`src/rtl/hsv_core_commit_queue.sv`:
```
// hsv_core_commit_queue: execute-to-commit buffer.
// CHANNELS producers are arbitrated round-robin (at most one accept per
// cycle) into a DEPTH-entry FIFO that feeds the commit stage. A synchronous
// flush empties the queue on pipeline redirect without touching storage.
module hsv_core_commit_queue #(
    parameter int WIDTH    = 32,
    parameter int CHANNELS = 4,
    parameter int DEPTH    = 4,
    localparam int CW      = (CHANNELS > 1) ? $clog2(CHANNELS) : 1,
    localparam int PW      = $clog2(DEPTH),
    localparam int NW      = $clog2(DEPTH + 1)
) (
    input  logic                      clk_core,
    input  logic                      rst_core_n,
    input  logic                      flush,
    input  logic [CHANNELS-1:0]       in_valid,
    output logic [CHANNELS-1:0]       in_ready,
    input  logic [CHANNELS*WIDTH-1:0] in_data,
    output logic                      out_valid,
    input  logic                      out_ready,
    output logic [WIDTH-1:0]          out_data,
    output logic [CW-1:0]             out_channel,
    output logic [NW-1:0]             count
);

    logic [CW-1:0]       rr_last_r;
    logic [PW-1:0]       wp_r;
    logic [PW-1:0]       rp_r;
    logic [NW-1:0]       count_r;
    logic [WIDTH-1:0]    data_mem_r [DEPTH];
    logic [CW-1:0]       chan_mem_r [DEPTH];

    logic [CHANNELS-1:0] grant_s;
    logic [CW-1:0]       grant_idx_s;
    logic [CW-1:0]       cand_s;
    logic                found_s;
    logic                full_s;
    logic                empty_s;
    logic                push_s;
    logic                pop_s;
    logic [WIDTH-1:0]    sel_data_s;

    assign full_s  = (count_r == NW'(DEPTH));
    assign empty_s = (count_r == {NW{1'b0}});

    // Round-robin search: first valid channel after rr_last, wrapping around.
    always_comb begin
        found_s     = 1'b0;
        grant_idx_s = rr_last_r;
        cand_s      = rr_last_r;
        for (int k = 1; k <= CHANNELS; k++) begin
            cand_s = CW'((int'(rr_last_r) + k) % CHANNELS);
            if (!found_s && in_valid[cand_s]) begin
                found_s     = 1'b1;
                grant_idx_s = cand_s;
            end else begin
                found_s     = found_s;
            end
        end
    end

    // One-hot grant vector and the granted channel's payload.
    always_comb begin
        grant_s    = {CHANNELS{1'b0}};
        sel_data_s = {WIDTH{1'b0}};
        for (int i = 0; i < CHANNELS; i++) begin
            if (found_s && (grant_idx_s == CW'(i))) begin
                grant_s[i] = 1'b1;
                sel_data_s = in_data[i*WIDTH +: WIDTH];
            end else begin
                grant_s[i] = 1'b0;
            end
        end
    end

    // Accept only when there is room and no flush; out_ready is deliberately
    // not used here so a full queue never accepts in the same cycle as a pop.
    always_comb begin
        if (found_s && !full_s && !flush) begin
            push_s   = 1'b1;
            in_ready = grant_s;
        end else begin
            push_s   = 1'b0;
            in_ready = {CHANNELS{1'b0}};
        end
    end

    assign out_valid   = !empty_s && !flush;
    assign pop_s       = out_valid && out_ready;
    assign out_data    = data_mem_r[rp_r];
    assign out_channel = chan_mem_r[rp_r];
    assign count       = count_r;

    // Pointer, occupancy and arbiter state; flush wins over push and pop.
    always_ff @(posedge clk_core or negedge rst_core_n) begin
        if (!rst_core_n) begin
            wp_r      <= {PW{1'b0}};
            rp_r      <= {PW{1'b0}};
            count_r   <= {NW{1'b0}};
            rr_last_r <= CW'(CHANNELS - 1);
        end else if (flush) begin
            wp_r      <= {PW{1'b0}};
            rp_r      <= {PW{1'b0}};
            count_r   <= {NW{1'b0}};
        end else begin
            if (push_s) begin
                wp_r      <= wp_r + 1'b1;
                rr_last_r <= grant_idx_s;
            end
            if (pop_s) begin
                rp_r <= rp_r + 1'b1;
            end
            case ({push_s, pop_s})
                2'b10:   count_r <= count_r + 1'b1;
                2'b01:   count_r <= count_r - 1'b1;
                default: count_r <= count_r;
            endcase
        end
    end

    // Entry storage; not reset, only written on an accepted transfer.
    always_ff @(posedge clk_core) begin
        if (push_s) begin
            data_mem_r[wp_r] <= sel_data_s;
            chan_mem_r[wp_r] <= grant_idx_s;
        end
    end

endmodule

```
`config.mk`:
```
export PLATFORM = ihp-sg13g2
export DESIGN_NAME = hsv_core_commit_queue
export DESIGN_NICKNAME = d
export VERILOG_FILES = /design/src/rtl/hsv_core_commit_queue.sv
export SDC_FILE = /design/constraint.sdc
export NUM_CORES = 1
export LEC_CHECK = 0
export BUFFER_PORTS_ARGS = -buffer_cell sg13g2_buf_2
export CORE_UTILIZATION = 40
export DETAILED_ROUTE_END_ITERATION = 10
export SYNTH_ARGS = -nofsm -noshare
export SYNTH_HDL_FRONTEND = slang
export SYNTH_SLANG_ARGS = --single-unit
```
`constraint.sdc`:
```
create_clock -name clk_core -period 1.8 [get_ports clk_core]
set_input_delay 0.27 -clock clk_core [delete_from_list [all_inputs] [get_ports clk_core]]
set_output_delay 0.27 -clock clk_core [all_outputs]
set_load 0.005 [all_outputs]
```
==> impl_metrics.toml, run 1 <==
[floorplan]
core-area_um2 = 35100
die_h_um = 225
die_width_um = 225
die_area_um2 = 50800
ios = 178
row_count = 49
start_util_pct = 41.3
nWellTaps = 0

[critical_path]
critPathLaunchType = "flip-flop"
r2r_start = "rr_last_r[1]"
critPathArrivalTime_ps = 1390
crit_required_ps = 1530
rrSetupSlack_ps = 190
end_kind = "output pin"
r2r-end = "data_mem_r[0][6]"
reg2regPathDepth = 8
path_class = "reg -> out"
cp_max_fo = 6

[finish]
final_nets = 1162
fin_cells = 1039
drive_gt1_share_pct = 26.1
final_common_cell = "buf_2"
antennaDiodeCount = 0
fin_util_pct = 52.8
syn2layout_area_growth_pct = 27.9
layout_common_cells = "buf_2, dfrbpq_1, tiehi"

[placed_design]
gp_congestion = 0.596
place_hpwl_um = 25500
port_buffers = 177
dp_cells = 973

[logic_synthesis]
syn_area_um2 = 14500
ys_ff_latch = 145
netlist-cell-type-count = 32
synth_seq_area_share_pct = 49.0
synthCells = 628
avgSynthCellArea_um2 = 23.1
yosys_warnings = 1

[pwr]
peakVddDrop_mv = 13.7
p_leak_nw = 1160
pwr-share-clk_pct = 28.2
intPower_mw = 10.8
powerDensity_nw_per_um2 = 729
power.total_mw = 13.5
swShare_pct = 20.4
pwr-share-comb_pct = 20.8
sequentialPowerShare_pct = 51.0
p_sw_mw = 2.75

[clocking]
cts_tree = "done"
root_buffer = "buf_8"
cts_buffer_depth = 3
clk_latency_ps = 370
cts.sinks = 145
htree_levels = 5
cts_inserted_buffers = 49
clkSlewWorstSetupHoldPaths_ps = 30

[global_route]
grt_pass1_wl_um = 47700
grt-ovfl-total = 0
antenna_found_initial = 0
grt.total_usage_pct = 8.37
grt_pass1_vias = 6488
grt_max_degree = 17

[routing]
wl_metal3_um = 14500
dr.pass1.iters = 5
routed_wl_um = 32000
first_iter_violations = 224
drc = 0
route.metal4.wl_um = 678
wl_metal2_um = 16800
via_count = 5939
antenna_left = 0
viasPerCell = 5.72
drt-wirelength-per-cell_um = 30.8

[timing]
drv_fanout = 1
setup_violations = 0
clock_skew_ps = 4.19
worstMarginPinSlew_ps = 277
drv_slew = 0
maxSlewHeadroom_pct = 89.0
fin_crit_ps = 1660
max_freq_ghz = 0.603
timing.setup.tns_ps = 0
hold_violations = 0
rsz0062_at_grt = "no"
finalCritPeriodShare_pct = 92.1

[run_status]
violations = "fanout limit"
status = "finished, violations left"

[min_path]
hp-class = "in -> async"

[job]
maxCapViolations = 0
metrics by stage:
| stage | instance area, um^2 | hold slack, ps | worst slack, ps |
|---|---|---|---|
| 5_1_grt | 18500 | 33.2 | 13.3 |
| 3_5_place_dp | 16900 | 286 | 94.6 |
| 2_1_floorplan | 15500 | 262 | 512 |
| 6_report | 18500 | 67.3 | 143 |
| 3_3_place_gp | 16900 | 275 | 66.3 |
| 4_1_cts | 18500 | 45.2 | 16.6 |
critical path, stage by stage (launching register included):
cell	delay, ps
dfrbpq_1	330
buf_1	280
mux4_1	310
buf_2	90
logic make-up (layout without fill, tap and decap cells):
| logic type | count (synthesis) | in the layout | synth area share (%) |
|---|---|---|---|
| multiplexers | 166 | 166 | 25.5 |
| other | 1 | 136 | 0.0501 |
| XOR/XNOR | 3 | 3 | 0.301 |
| AND/OR/NAND/NOR | 214 | 214 | 15.4 |
| buffers and inverters | 73 | 349 | 7.83 |
| AO/OA/AOI/OAI | 26 | 26 | 1.92 |
| flip-flops | 145 | 145 | 49.0 |
cell type report:
type	count	area (um^2)
Clock buffer	49	1500
Tie cell	136	987
Clock inverter	15	81.6
Inverter	6	32.7
Timing Repair Buffer	279	2570
Multi-Input combinational cell	409	6250
Fill cell	1957	16600
Sequential cell	145	7100
worst max path at each step:
| stage | from | to | slack, ps | cells after the start |
|---|---|---|---|---|
| 3_3_place_gp | in_valid[3] | data_mem_r[2][22] | 70 | 10 |
| 5_1_grt | rr_last_r[1] | in_ready[2] | 10 | 6 |
| 2_1_floorplan | in_valid[3] | data_mem_r[1][10] | 510 | 8 |
| 4_1_cts | rp_r[0] | out_data[14] | 20 | 3 |
| 3_5_place_dp | in_valid[3] | data_mem_r[2][22] | 90 | 10 |
| 6_report | rp_r[0] | out_data[4] | 140 | 3 |
per-layer routing:
metal   GRT usage, %  vias to the layer above  share of wire, %
Metal3          13.6                       86                45
Metal1             -                     3186                 -
Metal2          20.6                     2665                53
Metal4             0                        2               2.1
Metal5             0                        -             0.056
what timing repair did:
item,4_1_cts,5_1_grt
hold buffers,0,0
gates resized for setup,0,1
endpoints found under the setup margin,0,33
setup buffers,0,2
power groups by stage:
stage / Sequential [mW] / Combinational (mW) / Clock [mW]
after floorplan: 6.72 / 2.12 / 0
after global placement: 6.91 / 2.80 / 0
after detailed placement: 6.94 / 2.83 / 0
after CTS: 6.91 / 2.86 / 3.85
after global routing: 7.01 / 3.07 / 4.01
final: 6.89 / 2.81 / 3.82
cells in the mapped netlist:
cell | count | area share (%)
a21o_1 | 1 | 0.088
a21oi_1 | 7 | 0.44
a21oi_2 | 1 | 0.10
a221oi_1 | 5 | 0.50
a22oi_1 | 3 | 0.22
and4_1 | 2 | 0.20
buf_1 | 13 | 0.65
buf_16 | 2 | 0.63
buf_2 | 12 | 0.75
buf_4 | 15 | 1.5
buf_8 | 25 | 4.1
dfrbpq_1 | 145 | 49
inv_1 | 6 | 0.23
mux2_1 | 132 | 17
mux4_1 | 34 | 8.9
nand2_1 | 43 | 2.2
nand2_2 | 3 | 0.23
nand2b_1 | 1 | 0.063
nand3_1 | 2 | 0.13
nand3b_1 | 66 | 5.8
nand4_1 | 67 | 5.0
nor2_1 | 10 | 0.50
nor2_2 | 1 | 0.075
nor2b_1 | 7 | 0.44
nor3_1 | 6 | 0.38
nor4_1 | 2 | 0.15
o21ai_1 | 9 | 0.56
or2_1 | 3 | 0.19
or4_1 | 1 | 0.10
tiehi | 1 | 0.050
xnor2_1 | 2 | 0.20
xor2_1 | 1 | 0.10
flip-flops by register name, indices dropped and copies added (netlist names):
signal      count
count           3
chan_mem_r      8
wp_r            2
rp_r            2
rr_last_r       2
data_mem_r    128
Note: power is estimated with default switching activity, not from simulation.
==> run 2: changes to the inputs <==
Settings changed: CORE_ASPECT_RATIO set to 0.9.
==> impl_metrics.toml, run 2 (synthesis results as in run 1) <==
[run_status]
status = "finished, violations left"
violations = "fanout limit"

[global_route]
antenna_found_initial = 0
grt.total_usage_pct = 8.44
grt_pass1_wl_um = 48100
grt_max_degree = 17
grt_pass1_vias = 6615
grt-ovfl-total = 0

[routing]
dr.pass1.iters = 4
wl_metal3_um = 15400
wl_metal2_um = 16900
drt-wirelength-per-cell_um = 31.6
drc = 0
route.metal4.wl_um = 369
highest_layer = "Metal4"
via_count = 6013
first_iter_violations = 233
antenna_left = 0
viasPerCell = 5.82
routed_wl_um = 32700

[min_path]
hp-class = "in -> async"

[timing]
drv_slew = 0
fin_crit_ps = 1700
rsz0062_at_grt = "no"
drv_fanout = 1
worstMarginPinSlew_ps = 361
clock_skew_ps = 3.78
setup_violations = 0
timing.setup.tns_ps = 0
hold_violations = 0
maxSlewHeadroom_pct = 85.6
max_freq_ghz = 0.589
finalCritPeriodShare_pct = 94.3

[floorplan]
ios = 178
nWellTaps = 0
die_width_um = 236
row_count = 47
start_util_pct = 40.7
die_h_um = 216
core-area_um2 = 35600
die_area_um2 = 50800

[clocking]
cts.sinks = 145
cts_inserted_buffers = 49
clkSlewWorstSetupHoldPaths_ps = 30
clk_latency_ps = 370
cts_tree = "done"
post_cts_resized = 0
ctsHoldBuffers = 0
htree_levels = 5
cts_buffer_depth = 3
root_buffer = "buf_8"

[critical_path]
critPathLaunchType = "flip-flop"
cpMaxStageDelayCell = "dfrbpq_1"
slowest_delay_ps = 250
path_class = "reg -> out"
cp_max_fo = 8
crit_path_cell_trace = "buf_1 -> a22oi_1 -> a21oi_1 -> or2_1 -> nor3_1 -> buf_2"
crit_required_ps = 1530
end_kind = "output pin"
critPathArrivalTime_ps = 1430

[finish]
regMostFlops = "data_mem_r"
largest_register_ffs = 128
antennaDiodeCount = 0
final_area_um2 = 18400
layout_common_cells = "buf_2, dfrbpq_1, tiehi"
syn2layout_area_growth_pct = 26.8
final_nets = 1156
fill_cells = 1964
final_common_cell = "buf_2"
drive_gt1_share_pct = 25.7

[placed_design]
place_hpwl_um = 25900
gp_congestion = 0.581
place_area_um2 = 16800
port_buffers = 177

[job]
maxCapViolations = 0

[pwr]
peakVddDrop_mv = 16.6
p_leak_nw = 1200
powerDensity_nw_per_um2 = 735
[run 2: worst max-delay path, delay by kind of cell (launching register included)]
kind            cells  cell delay [ps]
simple gates        2              390
compound gates      2              170
flops               1              250
buf+inv             2              250
[run 2: path summary, 6_finish.rpt]
check                                       from                end  slack, ps  cells after the start
worst max-delay path                rr_last_r[0]        in_ready[0]        100                      6
worst min-delay path                  rst_core_n           count[2]         70                      1
worst max register to register      rr_last_r[1]  data_mem_r[0][11]        150                      7
worst min register to register  chan_mem_r[2][1]   chan_mem_r[2][1]        300                      2
max in group asynchronous             rst_core_n           count[1]       1450                      2
min in group clk_core                  out_ready           count[0]        220                      4
[run 2: repair_timing]
action / 4_1_cts / 5_1_grt
setup buffers: 0 / 2
endpoints found under the setup margin: 0 / 8
endpoints found under the hold margin: 0 / 0
[run 2: layout make-up]
type	count	area [um^2]	share of cell area [%]
clock inverter	15	81.6	0.444
inverter	6	32.7	0.178
timing repair buffer	273	2410	13.1
multi-input combinational	409	6250	34.0
sequential	145	7100	38.7
clock buffer	49	1500	8.19
tie	136	987	5.37
[run 2: power by group]
group | switching, mW | internal, mW
registers | 0.518 | 6.38
logic | 1.09 | 1.70
clock network | 1.15 | 2.66
[run 2: stage by stage]
stage | total power, mW | cells | util (%) | hold WS [ps] | setup WS (ps)
final | 13.5 | 1033 | 51.7 | 66.4 | 103
after detailed placement | 9.74 | 967 | 47.1 | 283 | 40.3
after global placement | 9.68 | 967 | 47.1 | 272 | 53.8
after CTS | 13.6 | 1031 | 51.6 | 47.9 | 69.3
after global routing | 14.1 | 1033 | 51.7 | 40.4 | 4.27
after floorplan | 8.84 | 763 | - | 262 | 512
[run 2: per-layer routing]
metal,global-route usage [%],up-vias
Metal1,-,3177
Metal2,19.5,2759
Metal3,14.6,77
Metal4,0.0868,0
Metal5,0,-
==> run 3: changes to the inputs <==
Settings changed: CTS_BUF_LIST set to sg13g2_buf_8.
==> impl_metrics.toml, run 3 (synthesis results as in run 1) <==
[placed_design]
place_area_um2 = 16800
place_hpwl_um = 25900
port_buffers = 177
gp_congestion = 0.581
dp_cells = 967

[critical_path]
crit_path_cell_trace = "buf_1 -> a221oi_1 -> buf_1 -> buf_1 -> nand3b_1 -> nand4_1 -> mux2_1"
cp-startpoint = "rr_last_r[1]"
endpoint = "data_mem_r[2][14]"
end_kind = "flip-flop"
critPathLaunchType = "flip-flop"
path_class = "reg -> reg"
crit_path_frequent_cell = "buf_1"
r2r_start = "rr_last_r[1]"
cp_max_fo = 8
r2r-end = "data_mem_r[2][14]"
rrSetupSlack_ps = 160
reg2regPathDepth = 7
slowest_delay_ps = 240
cpMaxStageDelayCell = "nand4_1"
critPathArrivalTime_ps = 1820
crit_required_ps = 1980

[timing]
timing.setup.tns_ps = 0
setup_violations = 0
drv_slew = 0
worstMarginPinSlew_ps = 360
fin_crit_ps = 1640
drv_fanout = 1
hold_violations = 0
rsz0062_at_grt = "no"
finalCritPeriodShare_pct = 91.2
maxSlewHeadroom_pct = 85.6
max_freq_ghz = 0.609
hold_slack_ps = 133
clock_skew_ps = 3.87

[routing]
routed_wl_um = 32700
via_count = 6014
antenna_left = 0
first_iter_violations = 205
dr.pass1.iters = 4
viasPerCell = 5.82
drc = 0
drt-wirelength-per-cell_um = 31.6

[finish]
final_common_cell = "buf_2"
fin_cells = 1034
regMostFlops = "data_mem_r"
final_area_um2 = 18000
drive_gt1_share_pct = 25.7
antennaDiodeCount = 0
syn2layout_area_growth_pct = 24.5
fill_cells = 1999
layout_common_cells = "buf_2, dfrbpq_1, tiehi"
final_nets = 1157
largest_register_ffs = 128

[clocking]
ctsHoldBuffers = 0
cts_inserted_buffers = 49
post_cts_resized = 0
clk_latency_ps = 300
cts_tree = "done"
root_buffer = "buf_8"
cts_buffer_depth = 3
cts.sinks = 145
post_cts.repair.setup_buffers = 0
htree_levels = 5
clkSlewWorstSetupHoldPaths_ps = 30

[floorplan]
die_area_um2 = 50800
row_count = 47
die_width_um = 236
nWellTaps = 0
die_h_um = 216
start_util_pct = 40.7
ios = 178
core-area_um2 = 35600

[run_status]
violations = "fanout limit"
status = "finished, violations left"

[pwr]
power.total_mw = 12.8
powerDensity_nw_per_um2 = 707
p_leak_nw = 1210
peakVddDrop_mv = 7.60

[global_route]
antenna_found_initial = 0
grt_pass1_vias = 6635
grt-ovfl-total = 0
grt_pass1_wl_um = 48300
grt_max_degree = 17
grt.total_usage_pct = 8.46

[min_path]
hp-class = "in -> async"

[job]
maxCapViolations = 0
==> run 3: cell types whose count changed in the layout (fill, tap and decap cells not counted) <==
cell,change
buf_8,+16
buf_16,-16
buf_4,+1
==> run 3: critical path: cells and delay by family (launching register included) <==
kind	cells	cell delay (ps)
DFF	1	230
muxes	1	190
and+or+nand+nor	2	350
buffers and inverters	3	520
AOI/OAI and AO/OA	1	220
==> run 3: layer usage <==
layer	vias up	global-route usage (%)	wire length (um)
Metal5	-	0	0
Metal4	0	0.121	303
Metal3	72	14.7	15500
Metal2	2765	19.5	16900
Metal1	3177	-	-
==> run 3: how the worst min path moves through the flow <==
stage	start	slack, ps	to	depth (start not counted)
floorplan	chan_mem_r[1][1]	260	chan_mem_r[1][1]	2
CTS	rst_core_n	110	count[2]	1
detailed placement	chan_mem_r[2][1]	280	chan_mem_r[2][1]	2
global placement	chan_mem_r[3][1]	270	chan_mem_r[3][1]	2
finish	rst_core_n	130	count[2]	1
global route	rst_core_n	100	count[2]	1
==> run 3: area by class of cell <==
cell class	instances	area, um^2	area share [%]
Timing Repair Buffer	274	2430	13.5
Clock buffer	49	1160	6.41
Tie cell	136	987	5.47
Multi-Input combinational cell	409	6250	34.6
Clock inverter	15	81.6	0.453
Inverter	6	32.7	0.181
Sequential cell	145	7100	39.4
==> run 3: stage by stage <==
stage                     setup WS, ps  utilization (%)
after floorplan                    512                -
after global placement            53.8             47.1
after detailed placement          40.3             47.1
after CTS                          128             50.6
after global routing              11.1             50.7
final                              159             50.7
==> run 3: where the power goes <==
group / total, mW / internal (mW) / switching, mW
Sequential: 6.90 / 6.38 / 0.515
Clock: 3.06 / 2.01 / 1.04
Combinational: 2.80 / 1.70 / 1.10
Total: 12.8 / 10.1 / 2.65
